[config.mk]
export PLATFORM = ihp-sg13g2
export DESIGN_NAME = load_store_unit
export DESIGN_NICKNAME = d
export VERILOG_FILES = /design/src/rtl/lsu_pkg.sv /design/src/rtl/lsu_lane_align.sv /design/src/rtl/load_store_unit.sv
export SDC_FILE = /design/constraint.sdc
export NUM_CORES = 1
export LEC_CHECK = 0
export BUFFER_PORTS_ARGS = -buffer_cell sg13g2_buf_2
export CORE_MARGIN = 22
export CORE_UTILIZATION = 45
export CTS_BUF_LIST = sg13g2_buf_8
export CTS_CLUSTER_SIZE = 8
export DETAILED_ROUTE_END_ITERATION = 6
export PLACE_DENSITY = 0.76
export SKIP_CTS_REPAIR_TIMING = 1
export SYNTH_ARGS = -nofsm -noshare
export SYNTH_HDL_FRONTEND = slang
export SYNTH_SLANG_ARGS = --single-unit
export TNS_END_PERCENT = 1
[constraint.sdc]
create_clock -name Clk -period 1.5 [get_ports Clk]
set_input_delay 0.075 -clock Clk [delete_from_list [all_inputs] [get_ports Clk]]
set_output_delay 0.075 -clock Clk [all_outputs]
set_load 0.01 [all_outputs]
[src/rtl/lsu_pkg.sv]
// Shared definitions for the load/store unit: data width, access size codes,
// FSM state encoding and the alignment rule for a byte address offset.
// No logic; imported by load_store_unit and lsu_lane_align.
package lsu_pkg;

  localparam int DATA_W = 32;

  // Access size codes as presented on Size; 2'b11 is reserved and handled as a word.
  localparam logic [1:0] SZ_BYTE = 2'b00;
  localparam logic [1:0] SZ_HALF = 2'b01;
  localparam logic [1:0] SZ_WORD = 2'b10;

  typedef enum logic [1:0] {
    ST_IDLE = 2'b00,
    ST_RD   = 2'b01,
    ST_WR   = 2'b10,
    ST_DONE = 2'b11
  } lsu_state_t;

  // Halfwords need an even offset; words (and the reserved code) need offset 0.
  function automatic logic is_misaligned(input logic [1:0] size, input logic [1:0] offset);
    logic mis;
    case (size)
      SZ_BYTE: mis = 1'b0;
      SZ_HALF: mis = offset[0];
      default: mis = (offset != 2'b00);
    endcase
    return mis;
  endfunction

  function automatic logic is_sub_word(input logic [1:0] size);
    return (size == SZ_BYTE) || (size == SZ_HALF);
  endfunction

endpackage

[src/rtl/lsu_lane_align.sv]
// Big-endian byte-lane steering: extracts a load lane from a RAM word and merges store data into one.
// Purely combinational, zero latency; no handshake.
// Ports: word/offset/size/sign_ext/wr_data in; load_val (right-justified, extended) and merged_word out.
module lsu_lane_align
  import lsu_pkg::*;
(
  input  logic [DATA_W-1:0] word,
  input  logic [1:0]        offset,
  input  logic [1:0]        size,
  input  logic              sign_ext,
  input  logic [DATA_W-1:0] wr_data,
  output logic [DATA_W-1:0] load_val,
  output logic [DATA_W-1:0] merged_word
);

  // Big-endian: byte offset k sits 8*(3-k) bits up, and ~k == 3-k for 2-bit k.
  // Halfword offset 0 is the upper half, offset 2 the lower half.
  logic [4:0]        byte_shamt;
  logic [4:0]        half_shamt;
  logic [DATA_W-1:0] lane;
  logic              ext_bit;

  always_comb begin
    byte_shamt  = {~offset, 3'b000};
    half_shamt  = {~offset[1], 4'b0000};
    lane        = '0;
    ext_bit     = 1'b0;
    load_val    = word;
    merged_word = wr_data;
    case (size)
      SZ_BYTE: begin
        lane        = word >> byte_shamt;
        ext_bit     = sign_ext & lane[7];
        load_val    = {{24{ext_bit}}, lane[7:0]};
        merged_word = (word & ~(32'h0000_00FF << byte_shamt))
                    | ({24'h0, wr_data[7:0]} << byte_shamt);
      end
      SZ_HALF: begin
        lane        = word >> half_shamt;
        ext_bit     = sign_ext & lane[15];
        load_val    = {{16{ext_bit}}, lane[15:0]};
        merged_word = (word & ~(32'h0000_FFFF << half_shamt))
                    | ({16'h0, wr_data[15:0]} << half_shamt);
      end
      default: begin
        load_val    = word;
        merged_word = wr_data;
      end
    endcase
  end

endmodule

[src/rtl/load_store_unit.sv]
// DataRAM initiator serving byte/half/word loads and stores; sub-word stores run as read-modify-write.
// Latency from accept edge to Done: misaligned 1, load or word store 2, sub-word store 3 cycles.
// Req is sampled only in IDLE (Busy low); Req during an access is ignored, never queued.
// Ports: Clk/Reset; Req/Wr/Size/SignExt/ByteAddr/WrData request; Busy/Done/Misaligned/RdData status;
//        RamAddr/RamDataIn/RamMemWr/RamDataOut to the word-wide DataRAM.
module load_store_unit
  import lsu_pkg::*;
#(
  parameter int WORD_ADDR_W = 5
) (
  input  logic                   Clk,
  input  logic                   Reset,
  input  logic                   Req,
  input  logic                   Wr,
  input  logic [1:0]             Size,
  input  logic                   SignExt,
  input  logic [WORD_ADDR_W+1:0] ByteAddr,
  input  logic [DATA_W-1:0]      WrData,
  output logic                   Busy,
  output logic                   Done,
  output logic                   Misaligned,
  output logic [DATA_W-1:0]      RdData,
  output logic [WORD_ADDR_W-1:0] RamAddr,
  output logic [DATA_W-1:0]      RamDataIn,
  output logic                   RamMemWr,
  input  logic [DATA_W-1:0]      RamDataOut
);

  lsu_state_t             state_q, state_d;
  logic                   wr_q, wr_d;
  logic [1:0]             size_q, size_d;
  logic                   sext_q, sext_d;
  logic [1:0]             off_q, off_d;
  logic [DATA_W-1:0]      wdata_q, wdata_d;
  logic                   mis_q, mis_d;
  logic [DATA_W-1:0]      rd_data_q, rd_data_d;
  logic [WORD_ADDR_W-1:0] ram_addr_q, ram_addr_d;
  logic [DATA_W-1:0]      ram_din_q, ram_din_d;

  logic [DATA_W-1:0]      load_val;
  logic [DATA_W-1:0]      merged_word;
  logic                   req_mis;

  // Lane steering always works on the live RAM word and the latched request.
  lsu_lane_align u_lane_align (
    .word        (RamDataOut),
    .offset      (off_q),
    .size        (size_q),
    .sign_ext    (sext_q),
    .wr_data     (wdata_q),
    .load_val    (load_val),
    .merged_word (merged_word)
  );

  assign req_mis = is_misaligned(Size, ByteAddr[1:0]);

  always_comb begin
    state_d    = state_q;
    wr_d       = wr_q;
    size_d     = size_q;
    sext_d     = sext_q;
    off_d      = off_q;
    wdata_d    = wdata_q;
    mis_d      = mis_q;
    rd_data_d  = rd_data_q;
    ram_addr_d = ram_addr_q;
    ram_din_d  = ram_din_q;

    case (state_q)
      ST_IDLE: begin
        if (Req) begin
          wr_d    = Wr;
          size_d  = Size;
          sext_d  = SignExt;
          off_d   = ByteAddr[1:0];
          wdata_d = WrData;
          mis_d   = req_mis;
          if (req_mis) begin
            // Rejected: no RAM cycle, RamAddr keeps its previous value.
            state_d = ST_DONE;
          end else begin
            ram_addr_d = ByteAddr[WORD_ADDR_W+1:2];
            if (Wr && !is_sub_word(Size)) begin
              ram_din_d = WrData;
              state_d   = ST_WR;
            end else begin
              // Loads and sub-word stores both need the current RAM word first.
              state_d = ST_RD;
            end
          end
        end
      end
      ST_RD: begin
        if (wr_q) begin
          ram_din_d = merged_word;
          state_d   = ST_WR;
        end else begin
          rd_data_d = load_val;
          state_d   = ST_DONE;
        end
      end
      ST_WR:   state_d = ST_DONE;
      default: state_d = ST_IDLE;
    endcase
  end

  always_ff @(posedge Clk) begin
    if (Reset) begin
      state_q    <= ST_IDLE;
      wr_q       <= 1'b0;
      size_q     <= SZ_BYTE;
      sext_q     <= 1'b0;
      off_q      <= 2'b00;
      wdata_q    <= '0;
      mis_q      <= 1'b0;
      rd_data_q  <= '0;
      ram_addr_q <= '0;
      ram_din_q  <= '0;
    end else begin
      state_q    <= state_d;
      wr_q       <= wr_d;
      size_q     <= size_d;
      sext_q     <= sext_d;
      off_q      <= off_d;
      wdata_q    <= wdata_d;
      mis_q      <= mis_d;
      rd_data_q  <= rd_data_d;
      ram_addr_q <= ram_addr_d;
      ram_din_q  <= ram_din_d;
    end
  end

  assign Busy       = (state_q != ST_IDLE);
  assign Done       = (state_q == ST_DONE);
  assign Misaligned = (state_q == ST_DONE) && mis_q;
  assign RdData     = rd_data_q;
  assign RamAddr    = ram_addr_q;
  assign RamDataIn  = ram_din_q;
  // Gated by Reset so an access aborted in its write cycle never commits.
  assign RamMemWr   = (state_q == ST_WR) && !Reset;

endmodule

==> results of run 1 <==
-- final cells by class --
cell class	count	area, sq um	area share (%)
clock buffers	17	401	2.97
clock inverters	2	10.9	0.0806
inverters	54	296	2.19
tie cells	110	798	5.91
multi-input cells	439	4440	32.9
flip-flops and latches	110	5390	39.9
repair buffers	244	2160	16.0
-- where the power goes --
part / total (mW) / switching, mW / internal, mW
clock network: 1.53 / 0.697 / 0.831
logic: 1.03 / 0.625 / 0.401
registers: 4.34 / 0.0944 / 4.25
-- Yosys cell counts --
cell / count / share of area [%]
mux4_1: 1 / 0.36
nand2_1: 137 / 9.3
nor2b_1: 5 / 0.42
nor2_1: 18 / 1.2
and3_1: 1 / 0.12
nor3_1: 3 / 0.25
buf_1: 34 / 2.3
nand2b_1: 10 / 0.85
buf_8: 4 / 0.88
nand3b_1: 1 / 0.12
a21oi_2: 3 / 0.41
inv_2: 1 / 0.068
nand3_1: 16 / 1.4
nor4_2: 1 / 0.20
inv_1: 53 / 2.7
a22oi_1: 8 / 0.81
a21o_1: 26 / 3.1
buf_2: 22 / 1.9
or2_1: 4 / 0.34
mux2_1: 15 / 2.5
buf_4: 4 / 0.54
tiehi: 1 / 0.068
and2_1: 4 / 0.34
or4_1: 1 / 0.14
dfrbpq_1: 110 / 50
o21ai_1: 55 / 4.6
a21oi_1: 52 / 4.4
a221oi_1: 78 / 11
-- cells by family (layout without fill, tap and decap cells) --
group | Yosys count | count (layout) | synth area share [%]
other | 1 | 110 | 0.0676
AO/OA/AOI/OAI | 222 | 222 | 23.9
multiplexers | 16 | 16 | 2.89
flip-flops | 110 | 110 | 50.2
AND/OR/NAND/NOR | 201 | 201 | 14.6
buffers and inverters | 118 | 317 | 8.33
-- registers in the layout, summed over array words and instances, names as in the netlist --
signal	flops
RamAddr	5
size_q	2
RdData	32
sext_q	1
RamDataIn	32
off_q	2
wr_q	1
mis_q	1
wdata_q	32
state_q	2
-- critical path, delay by kind of cell, from the launching register on --
family	cells	cell delay (ns)
and+or+nand+nor	2	0.44
DFF	1	0.22
AOI/OAI and AO/OA	3	0.36
buffers and inverters	1	0.23
-- per-layer routing --
layer,track usage [%],vias to the layer above,routed length (um)
Metal5,0,-,71
Metal4,0,6,1170
Metal3,15.3,201,12600
Metal2,23.9,2671,14400
Metal1,-,2950,-
-- worst paths after layout --
kind                  from             to  slack [ns]  cells after the start
max reg2reg     state_q[0]  RamDataIn[10]        0.12                      6
max             state_q[0]  RamDataIn[10]        0.12                      6
min            ByteAddr[2]     RamAddr[0]        0.01                      3
min reg2reg  RamDataIn[26]  RamDataIn[26]        0.29                      2
-- cells in the final DEF (no fill, tap or decap), types with 2 or more instances in the layout --
master	count
a21o_1	26
a21oi_1	52
a21oi_2	3
a221oi_1	78
a22oi_1	8
and2_1	4
buf_1	73
buf_2	160
buf_4	2
buf_8	18
dfrbpq_1	110
dlygate4sd3_1	8
inv_1	55
mux2_1	15
nand2_1	137
nand2b_1	10
nand3_1	16
nor2_1	18
nor2b_1	5
nor3_1	3
o21ai_1	55
or2_1	4
tiehi	110
-- metrics by stage --
step           cells  total power, mW  utilization [%]  cell area [sq um]
2_1_floorplan    777             4.95                -              11500
3_3_place_gp     948             5.36             55.6              13000
3_5_place_dp     949             5.38             55.6              13000
4_1_cts          968             6.89             57.4              13400
5_1_grt          976             7.14             58.0              13500
6_report         976             6.90             58.0              13500
==> flow_summary.json, run 1 <==
{
  "outcome": "finished, violations left",
  "violations": "max-fanout violations",
  "path_class": "flip-flop to flip-flop",
  "grtUsageTotal_pct": 9.55,
  "hold_viol_final": 0,
  "synth-warning-count": 1,
  "fin_skew_ns": 0.00477,
  "cpMostUsedCell": "o21ai_1",
  "crit_slowest_cell": "or4_1",
  "fillers": 1303,
  "taps": 0,
  "ant_nets": 0,
  "die_w_um": 198,
  "avgSynthCellArea_sq_um": 16.1,
  "syn_area_sq_um": 10700,
  "start_util_pct": 46.1,
  "required_ns": 1.60,
  "drv_fanout": 1,
  "power.density_nw_per_um2": 511,
  "max_stage_delay_ns": 0.28,
  "area_delta_synth_final_pct": 25.8,
  "worstMarginPinSlew_ns": 0.369,
  "grt_pass1_wl_um": 41800,
  "hpwl_um": 23500,
  "setup_viol": 0,
  "fin_crit_ns": 1.38,
  "cp-start-kind": "flip-flop",
  "cts_root_buffer": "buf_8",
  "die_y_um": 198,
  "rows": 40,
  "clock_latency_ns": 0.24,
  "port_buffers": 150,
  "gp_congestion": 0.545,
  "cts.sinks": 110,
  "dr.pass1.iters": 5,
  "drt_iter0_markers": 401,
  "fin_ws_ns": 0.117,
  "synthDistinctLibCells": 28,
  "clockBufferDepth": 2,
  "n_antenna_cell": 0,
  "layout.nets": 1054,
  "cts_buffers": 17,
  "crit_chain": "or2_1 > or4_1 > a21oi_2 > buf_1 > o21ai_1 > o21ai_1",
  "critPathCaptureType": "flip-flop",
  "grt_pass1_vias": 5839,
  "fin_hold_ws_ns": 0.00982,
  "period_share_pct": 92.2,
  "fp.dieArea_sq_um": 39400,
  "pre_cts_slack_ns": 0.150,
  "worst-path-max-fanout": 8,
  "fp.coreArea_sq_um": 23300,
  "fmax_mhz": 723,
  "netlist_instances": 668,
  "io_pins": 151,
  "drt-vias-per-instance": 5.97,
  "p_leak_nw": 673,
  "hp-class": "primary input to flip-flop",
  "drcViolationCount": 0,
  "cp.arrival_ns": 1.49,
  "htreeDepth": 4,
  "routedWlPerCell_um": 29.0,
  "clkTransAtPathRegs_ns": 0.03,
  "wl_um": 28300,
  "slew_viol_final": 0,
  "antenna_found_initial": 0,
  "worst_ir_drop_vdd_v": 0.00809,
  "vias": 5828,
  "synth-seq-cells": 110,
  "rsz0062_at_grt": "no",
  "finalSetupTns_ns": 0,
  "grt_overflow": 0,
  "ys_seq_area_share_pct": 50.2,
  "grt_max_degree": 17,
  "cts_tree": "built",
  "cap_violations": 0,
  "relSlewSlack_pct": 85.3,
  "drive_above_1_share_pct": 19.0
}
No activity file was read; power rests on OpenSTA's default activity.
==> run 2, diff against run 1 <==
==> constraint.sdc (replaced) <==
create_clock -name Clk -period 1.5 [get_ports Clk]
set_input_delay 0.3 -clock Clk [delete_from_list [all_inputs] [get_ports Clk]]
set_output_delay 0.3 -clock Clk [all_outputs]
set_load 0.01 [all_outputs]
==> flow_summary.json, run 2 (synthesized netlist as in run 1, its figures left out) <==
{
  "layout.nets": 1045,
  "fp.dieArea_sq_um": 39400,
  "final_cells": 967,
  "fin_skew_ns": 0.00701,
  "routedWlPerCell_um": 29.2,
  "worstHoldPathCells": 3,
  "hpwl_um": 23200,
  "finalSetupTns_ns": 0,
  "antenna_found_initial": 0,
  "die_w_um": 198,
  "gp_congestion": 0.534,
  "power.density_nw_per_um2": 517,
  "outcome": "finished, violations left",
  "grt_overflow": 0,
  "hp-class": "primary input to flip-flop",
  "violations": "max-fanout violations",
  "rows": 40,
  "clock_latency_ns": 0.24,
  "grt_max_degree": 17,
  "drive_above_1_share_pct": 19.1,
  "ant_nets": 0,
  "grt_pass1_wl_um": 41800,
  "drt-vias-per-instance": 6.03,
  "design_area_sq_um": 13400,
  "taps": 0,
  "n_antenna_cell": 0,
  "worst_ir_drop_vdd_v": 0.0172,
  "hold_viol_final": 0,
  "reg2reg_depth": 6,
  "fillers": 1341,
  "p_leak_nw": 670,
  "cpMostUsedCell": "a21o_1",
  "start_util_pct": 46.1,
  "vias": 5833,
  "place_inst": 948,
  "final_common_cell": "buf_2",
  "relSlewSlack_pct": 84.2,
  "wl_metal3_um": 12800,
  "crit_chain": "or2_1 > or4_1 > a21o_1 > buf_1 > a221oi_1 > a21o_1",
  "period_share_pct": 91.5,
  "crit_slowest_cell": "or4_1",
  "die_y_um": 198,
  "wl_metal2_um": 14100,
  "cts.sinks": 110,
  "drt_iter0_markers": 400,
  "required_ns": 1.62,
  "fin_crit_ns": 1.37,
  "wl_metal4_um": 1350,
  "cp.arrival_ns": 1.49,
  "cap_violations": 0,
  "cp-start-kind": "flip-flop",
  "clkTransAtPathRegs_ns": 0.03,
  "critPathCaptureType": "flip-flop",
  "drcViolationCount": 0,
  "wl_um": 28300,
  "placed_cell_area_sq_um": 13000,
  "slew_viol_final": 0,
  "rsz0062_at_grt": "no",
  "cts_buffers": 17,
  "clockBufferDepth": 2,
  "final_cell_mix": "buf_2 (160), nand2_1 (137), dfrbpq_1 (110), tiehi (110), a221oi_1 (78)",
  "setup_viol": 0,
  "drv_fanout": 1,
  "final_core_util_pct": 57.4,
  "io_pins": 151,
  "grtUsageTotal_pct": 9.52,
  "cts_root_buffer": "buf_8",
  "dr.pass1.iters": 5,
  "cts_tree": "built",
  "max_stage_delay_ns": 0.29,
  "fmax_mhz": 729,
  "port_buffers": 150,
  "htreeDepth": 4,
  "critical_path.top_delay_family": "simple AND/OR/NAND/NOR gates",
  "power_mw": 6.90,
  "path_buf_inv": 1,
  "worst-path-max-fanout": 8,
  "grt_pass1_vias": 5890,
  "worstMarginPinSlew_ns": 0.397,
  "fp.coreArea_sq_um": 23300,
  "path_class": "flip-flop to flip-flop",
  "path_depth": 6,
  "area_delta_synth_final_pct": 24.5
}
[run 2: changes by cell type in the layout (fill, tap and decap cells not counted), sizes merged]
cell,change
buf,-1
dlygate4sd3,-8
[run 2: final cells by class]
class	instances	area (sq um)	share of cell area [%]
Clock buffer	17	401	3.00
Clock inverter	2	10.9	0.0815
Inverter	54	296	2.21
Multi-Input combinational cell	439	4440	33.2
Sequential cell	110	5390	40.3
Tie cell	110	798	5.97
Timing Repair Buffer	235	2030	15.2
[run 2: tightest hold or removal path: stages]
cell     delay, ns
buf_2         0.06
nand2_1       0.03
a21oi_1       0.05
[run 2: path summary, 6_finish.rpt]
kind	startpoint	end	slack, ns
worst max-delay path	state_q[0]	RamDataIn[15]	0.13
worst min-delay path	ByteAddr[3]	RamAddr[1]	0.24
worst min register to register	RamDataIn[26]	RamDataIn[26]	0.28
worst max register to register	state_q[0]	RamDataIn[15]	0.13
[run 2: power by group]
group	switching (mW)	total, mW	internal, mW
combinational	0.622	1.01	0.391
clock	0.719	1.55	0.831
sequential	0.0957	4.34	4.25
[run 2: through the flow]
step / hold slack, ns / setup WS, ns
after floorplan: 0.278 / 0.309
after global placement: 0.275 / 0.0948
after detailed placement: 0.279 / 0.0691
after CTS: 0.221 / 0.162
after global routing: 0.211 / 0.0635
final: 0.235 / 0.128
[run 2: metal layers]
layer	vias up	GRT usage, %	share of wire [%]
Metal1	2930	-	-
Metal2	2695	23.8	50
Metal3	206	15.1	45
Metal4	2	0.125	4.8
Metal5	-	0.0711	0.22
==> run 3, diff against run 2 <==
--- a/config.mk
+++ b/config.mk
@@ -6,14 +6,16 @@
 export NUM_CORES = 1
 export LEC_CHECK = 0
 export BUFFER_PORTS_ARGS = -buffer_cell sg13g2_buf_2
+export CORE_ASPECT_RATIO = 0.75
 export CORE_MARGIN = 22
 export CORE_UTILIZATION = 45
 export CTS_BUF_LIST = sg13g2_buf_8
 export CTS_CLUSTER_SIZE = 8
 export DETAILED_ROUTE_END_ITERATION = 6
-export PLACE_DENSITY = 0.76
+export PLACE_DENSITY = 0.75
 export SKIP_CTS_REPAIR_TIMING = 1
 export SYNTH_ARGS = -nofsm -noshare
 export SYNTH_HDL_FRONTEND = slang
+export SYNTH_HIERARCHICAL = 1
 export SYNTH_SLANG_ARGS = --single-unit
 export TNS_END_PERCENT = 1
==> flow_summary.json, run 3 <==
{
  "grt_pass1_vias": 6719,
  "worst_ir_drop_vdd_v": 0.00787,
  "clkTransAtPathRegs_ns": 0.03,
  "critical_path.top_delay_family": "simple AND/OR/NAND/NOR gates",
  "synthTopCellsByCount": "nand2_1 (193), a21oi_1 (120), dfrbpq_1 (110)",
  "ant_nets": 0,
  "gp_congestion": 0.576,
  "path_buf_inv": 1,
  "wl_metal2_um": 14600,
  "drv_fanout": 1,
  "fin_ws_ns": 0.122,
  "drt-vias-per-instance": 5.81,
  "fp.coreArea_sq_um": 27600,
  "worst-path-max-fanout": 8,
  "placed_cell_area_sq_um": 14500,
  "path_depth": 8,
  "rows": 38,
  "wl_metal3_um": 15500,
  "fmax_mhz": 726,
  "grt_pass1_wl_um": 46300,
  "outcome": "finished, violations left",
  "violations": "max-fanout violations",
  "required_ns": 1.61,
  "place_inst": 1088,
  "avgSynthCellArea_sq_um": 15.9,
  "hp-class": "primary input to flip-flop",
  "grt_overflow": 0,
  "io_pins": 151,
  "synth-seq-cells": 110,
  "fin_crit_ns": 1.38,
  "drcViolationCount": 0,
  "die_w_um": 237,
  "cpMostUsedCell": "nand2_1",
  "slew_viol_final": 0,
  "htreeDepth": 4,
  "syn_area_sq_um": 12600,
  "cts.sinks": 110,
  "taps": 0,
  "hpwl_um": 26100,
  "layout.nets": 1185,
  "worstHoldPathCells": 3,
  "setup_viol": 0,
  "drt_iter0_markers": 366,
  "wl_um": 31200,
  "yosysTopAreaCellShare_pct": 42.9,
  "yosysMostFrequentCell": "nand2_1",
  "cts_buffers": 17,
  "final_cell_mix": "nand2_1 (193), buf_2 (162), a21oi_1 (120)",
  "power_mw": 7.63,
  "die_y_um": 189,
  "critPathCaptureType": "flip-flop",
  "wl_metal4_um": 1120,
  "drive_above_1_share_pct": 21.8,
  "grtUsageTotal_pct": 9.19,
  "path_class": "flip-flop to flip-flop",
  "n_antenna_cell": 0,
  "dr.pass1.iters": 5,
  "relSlewSlack_pct": 88.7,
  "final_common_cell": "nand2_1",
  "cts_root_buffer": "buf_8",
  "period_share_pct": 91.9,
  "crit_slowest_cell": "dfrbpq_1",
  "final_cells": 1107,
  "reg2reg_depth": 8,
  "fp.dieArea_sq_um": 44700,
  "power.density_nw_per_um2": 511,
  "netlist_instances": 792,
  "cap_violations": 0,
  "synthTopCellsByArea": "dfrbpq_1 (43%), nand2_1 (11%), a21oi_1 (8.7%), mux2_1 (8.4%), buf_8 (4.9%)",
  "clock_latency_ns": 0.23,
  "cp.arrival_ns": 1.49,
  "p_leak_nw": 855,
  "synthDistinctLibCells": 33,
  "crit_chain": "buf_1 > or3_1 > nor2_2 > nand2_1 > nand2_1 > mux2_1 > nor3_1 > nor3_2",
  "start_util_pct": 45.5,
  "hold_viol_final": 0,
  "synth-main-ff-cell": "dfrbpq_1",
  "antenna_found_initial": 0,
  "finalSetupTns_ns": 0,
  "final_core_util_pct": 54.0,
  "fin_skew_ns": 0.00302,
  "max_stage_delay_ns": 0.25,
  "clockBufferDepth": 2,
  "pre_cts_slack_ns": 0.153,
  "worstMarginPinSlew_ns": 0.282,
  "routedWlPerCell_um": 28.2,
  "ys_seq_area_share_pct": 42.9,
  "cts_tree": "built",
  "fin_hold_ws_ns": 0.236,
  "grt_max_degree": 17,
  "port_buffers": 150,
  "rsz0062_at_grt": "no",
  "synth-warning-count": 4,
  "cp-start-kind": "flip-flop",
  "design_area_sq_um": 14900,
  "yosysTopAreaCell": "dfrbpq_1",
  "area_delta_synth_final_pct": 18.9,
  "vias": 6429
}
## run 3: cell types whose count changed in the layout (fill, tap and decap cells not counted), sizes merged, moves of 7 or more
cell	change
nor2	+7
inv	-35
a21oi	+68
a22oi	+24
buf	+25
nand2	+57
a221oi	-71
nand3	-8
a21o	-24
o21ai	-24
nor3	+68
mux2	+43
## run 3: routing by layer
metal / global-route usage, % / up-vias / share of wire, %
Metal1: - / 3321 / -
Metal2: 20.3 / 2911 / 47
Metal3: 16.6 / 195 / 50
Metal4: 0.0877 / 2 / 3.6
Metal5: 0 / - / 0.11
## run 3: tightest hold or removal path: stages
cell     delay, ns
buf_2         0.06
nand2_1       0.03
a21oi_1       0.05
## run 3: logic make-up (layout without fill, tap and decap cells)
group | Yosys count | count (layout) | share of synthesized area, %
muxes | 58 | 58 | 8.37
AOI/OAI and AO/OA | 195 | 195 | 15.0
buffers and inverters | 92 | 298 | 10.4
DFF | 110 | 110 | 42.9
other | 1 | 110 | 0.0577
and+or+nand+nor | 336 | 336 | 23.3
## run 3: cell type report
type                            count  area, sq um
Multi-Input combinational cell    589         5870
Inverter                           19          112
Clock buffer                       17          401
Fill cell                        1638        12700
Sequential cell                   110         5390
Clock inverter                      2         10.9
Tie cell                          110          798
Timing Repair Buffer              260         2360
## run 3: final timing paths
| path | from | endpoint | slack, ns |
|---|---|---|---|
| setup / recovery | off_q[0] | RamDataIn[8] | 0.12 |
| hold reg to reg | RdData[15] | RdData[15] | 0.29 |
| hold / removal | SignExt | sext_q | 0.24 |
| setup reg to reg | off_q[0] | RamDataIn[8] | 0.12 |
## run 3: power breakdown
part	switching, mW	internal (mW)
combinational	0.959	0.723
sequential	0.115	4.31
clock	0.700	0.831
total	1.77	5.86
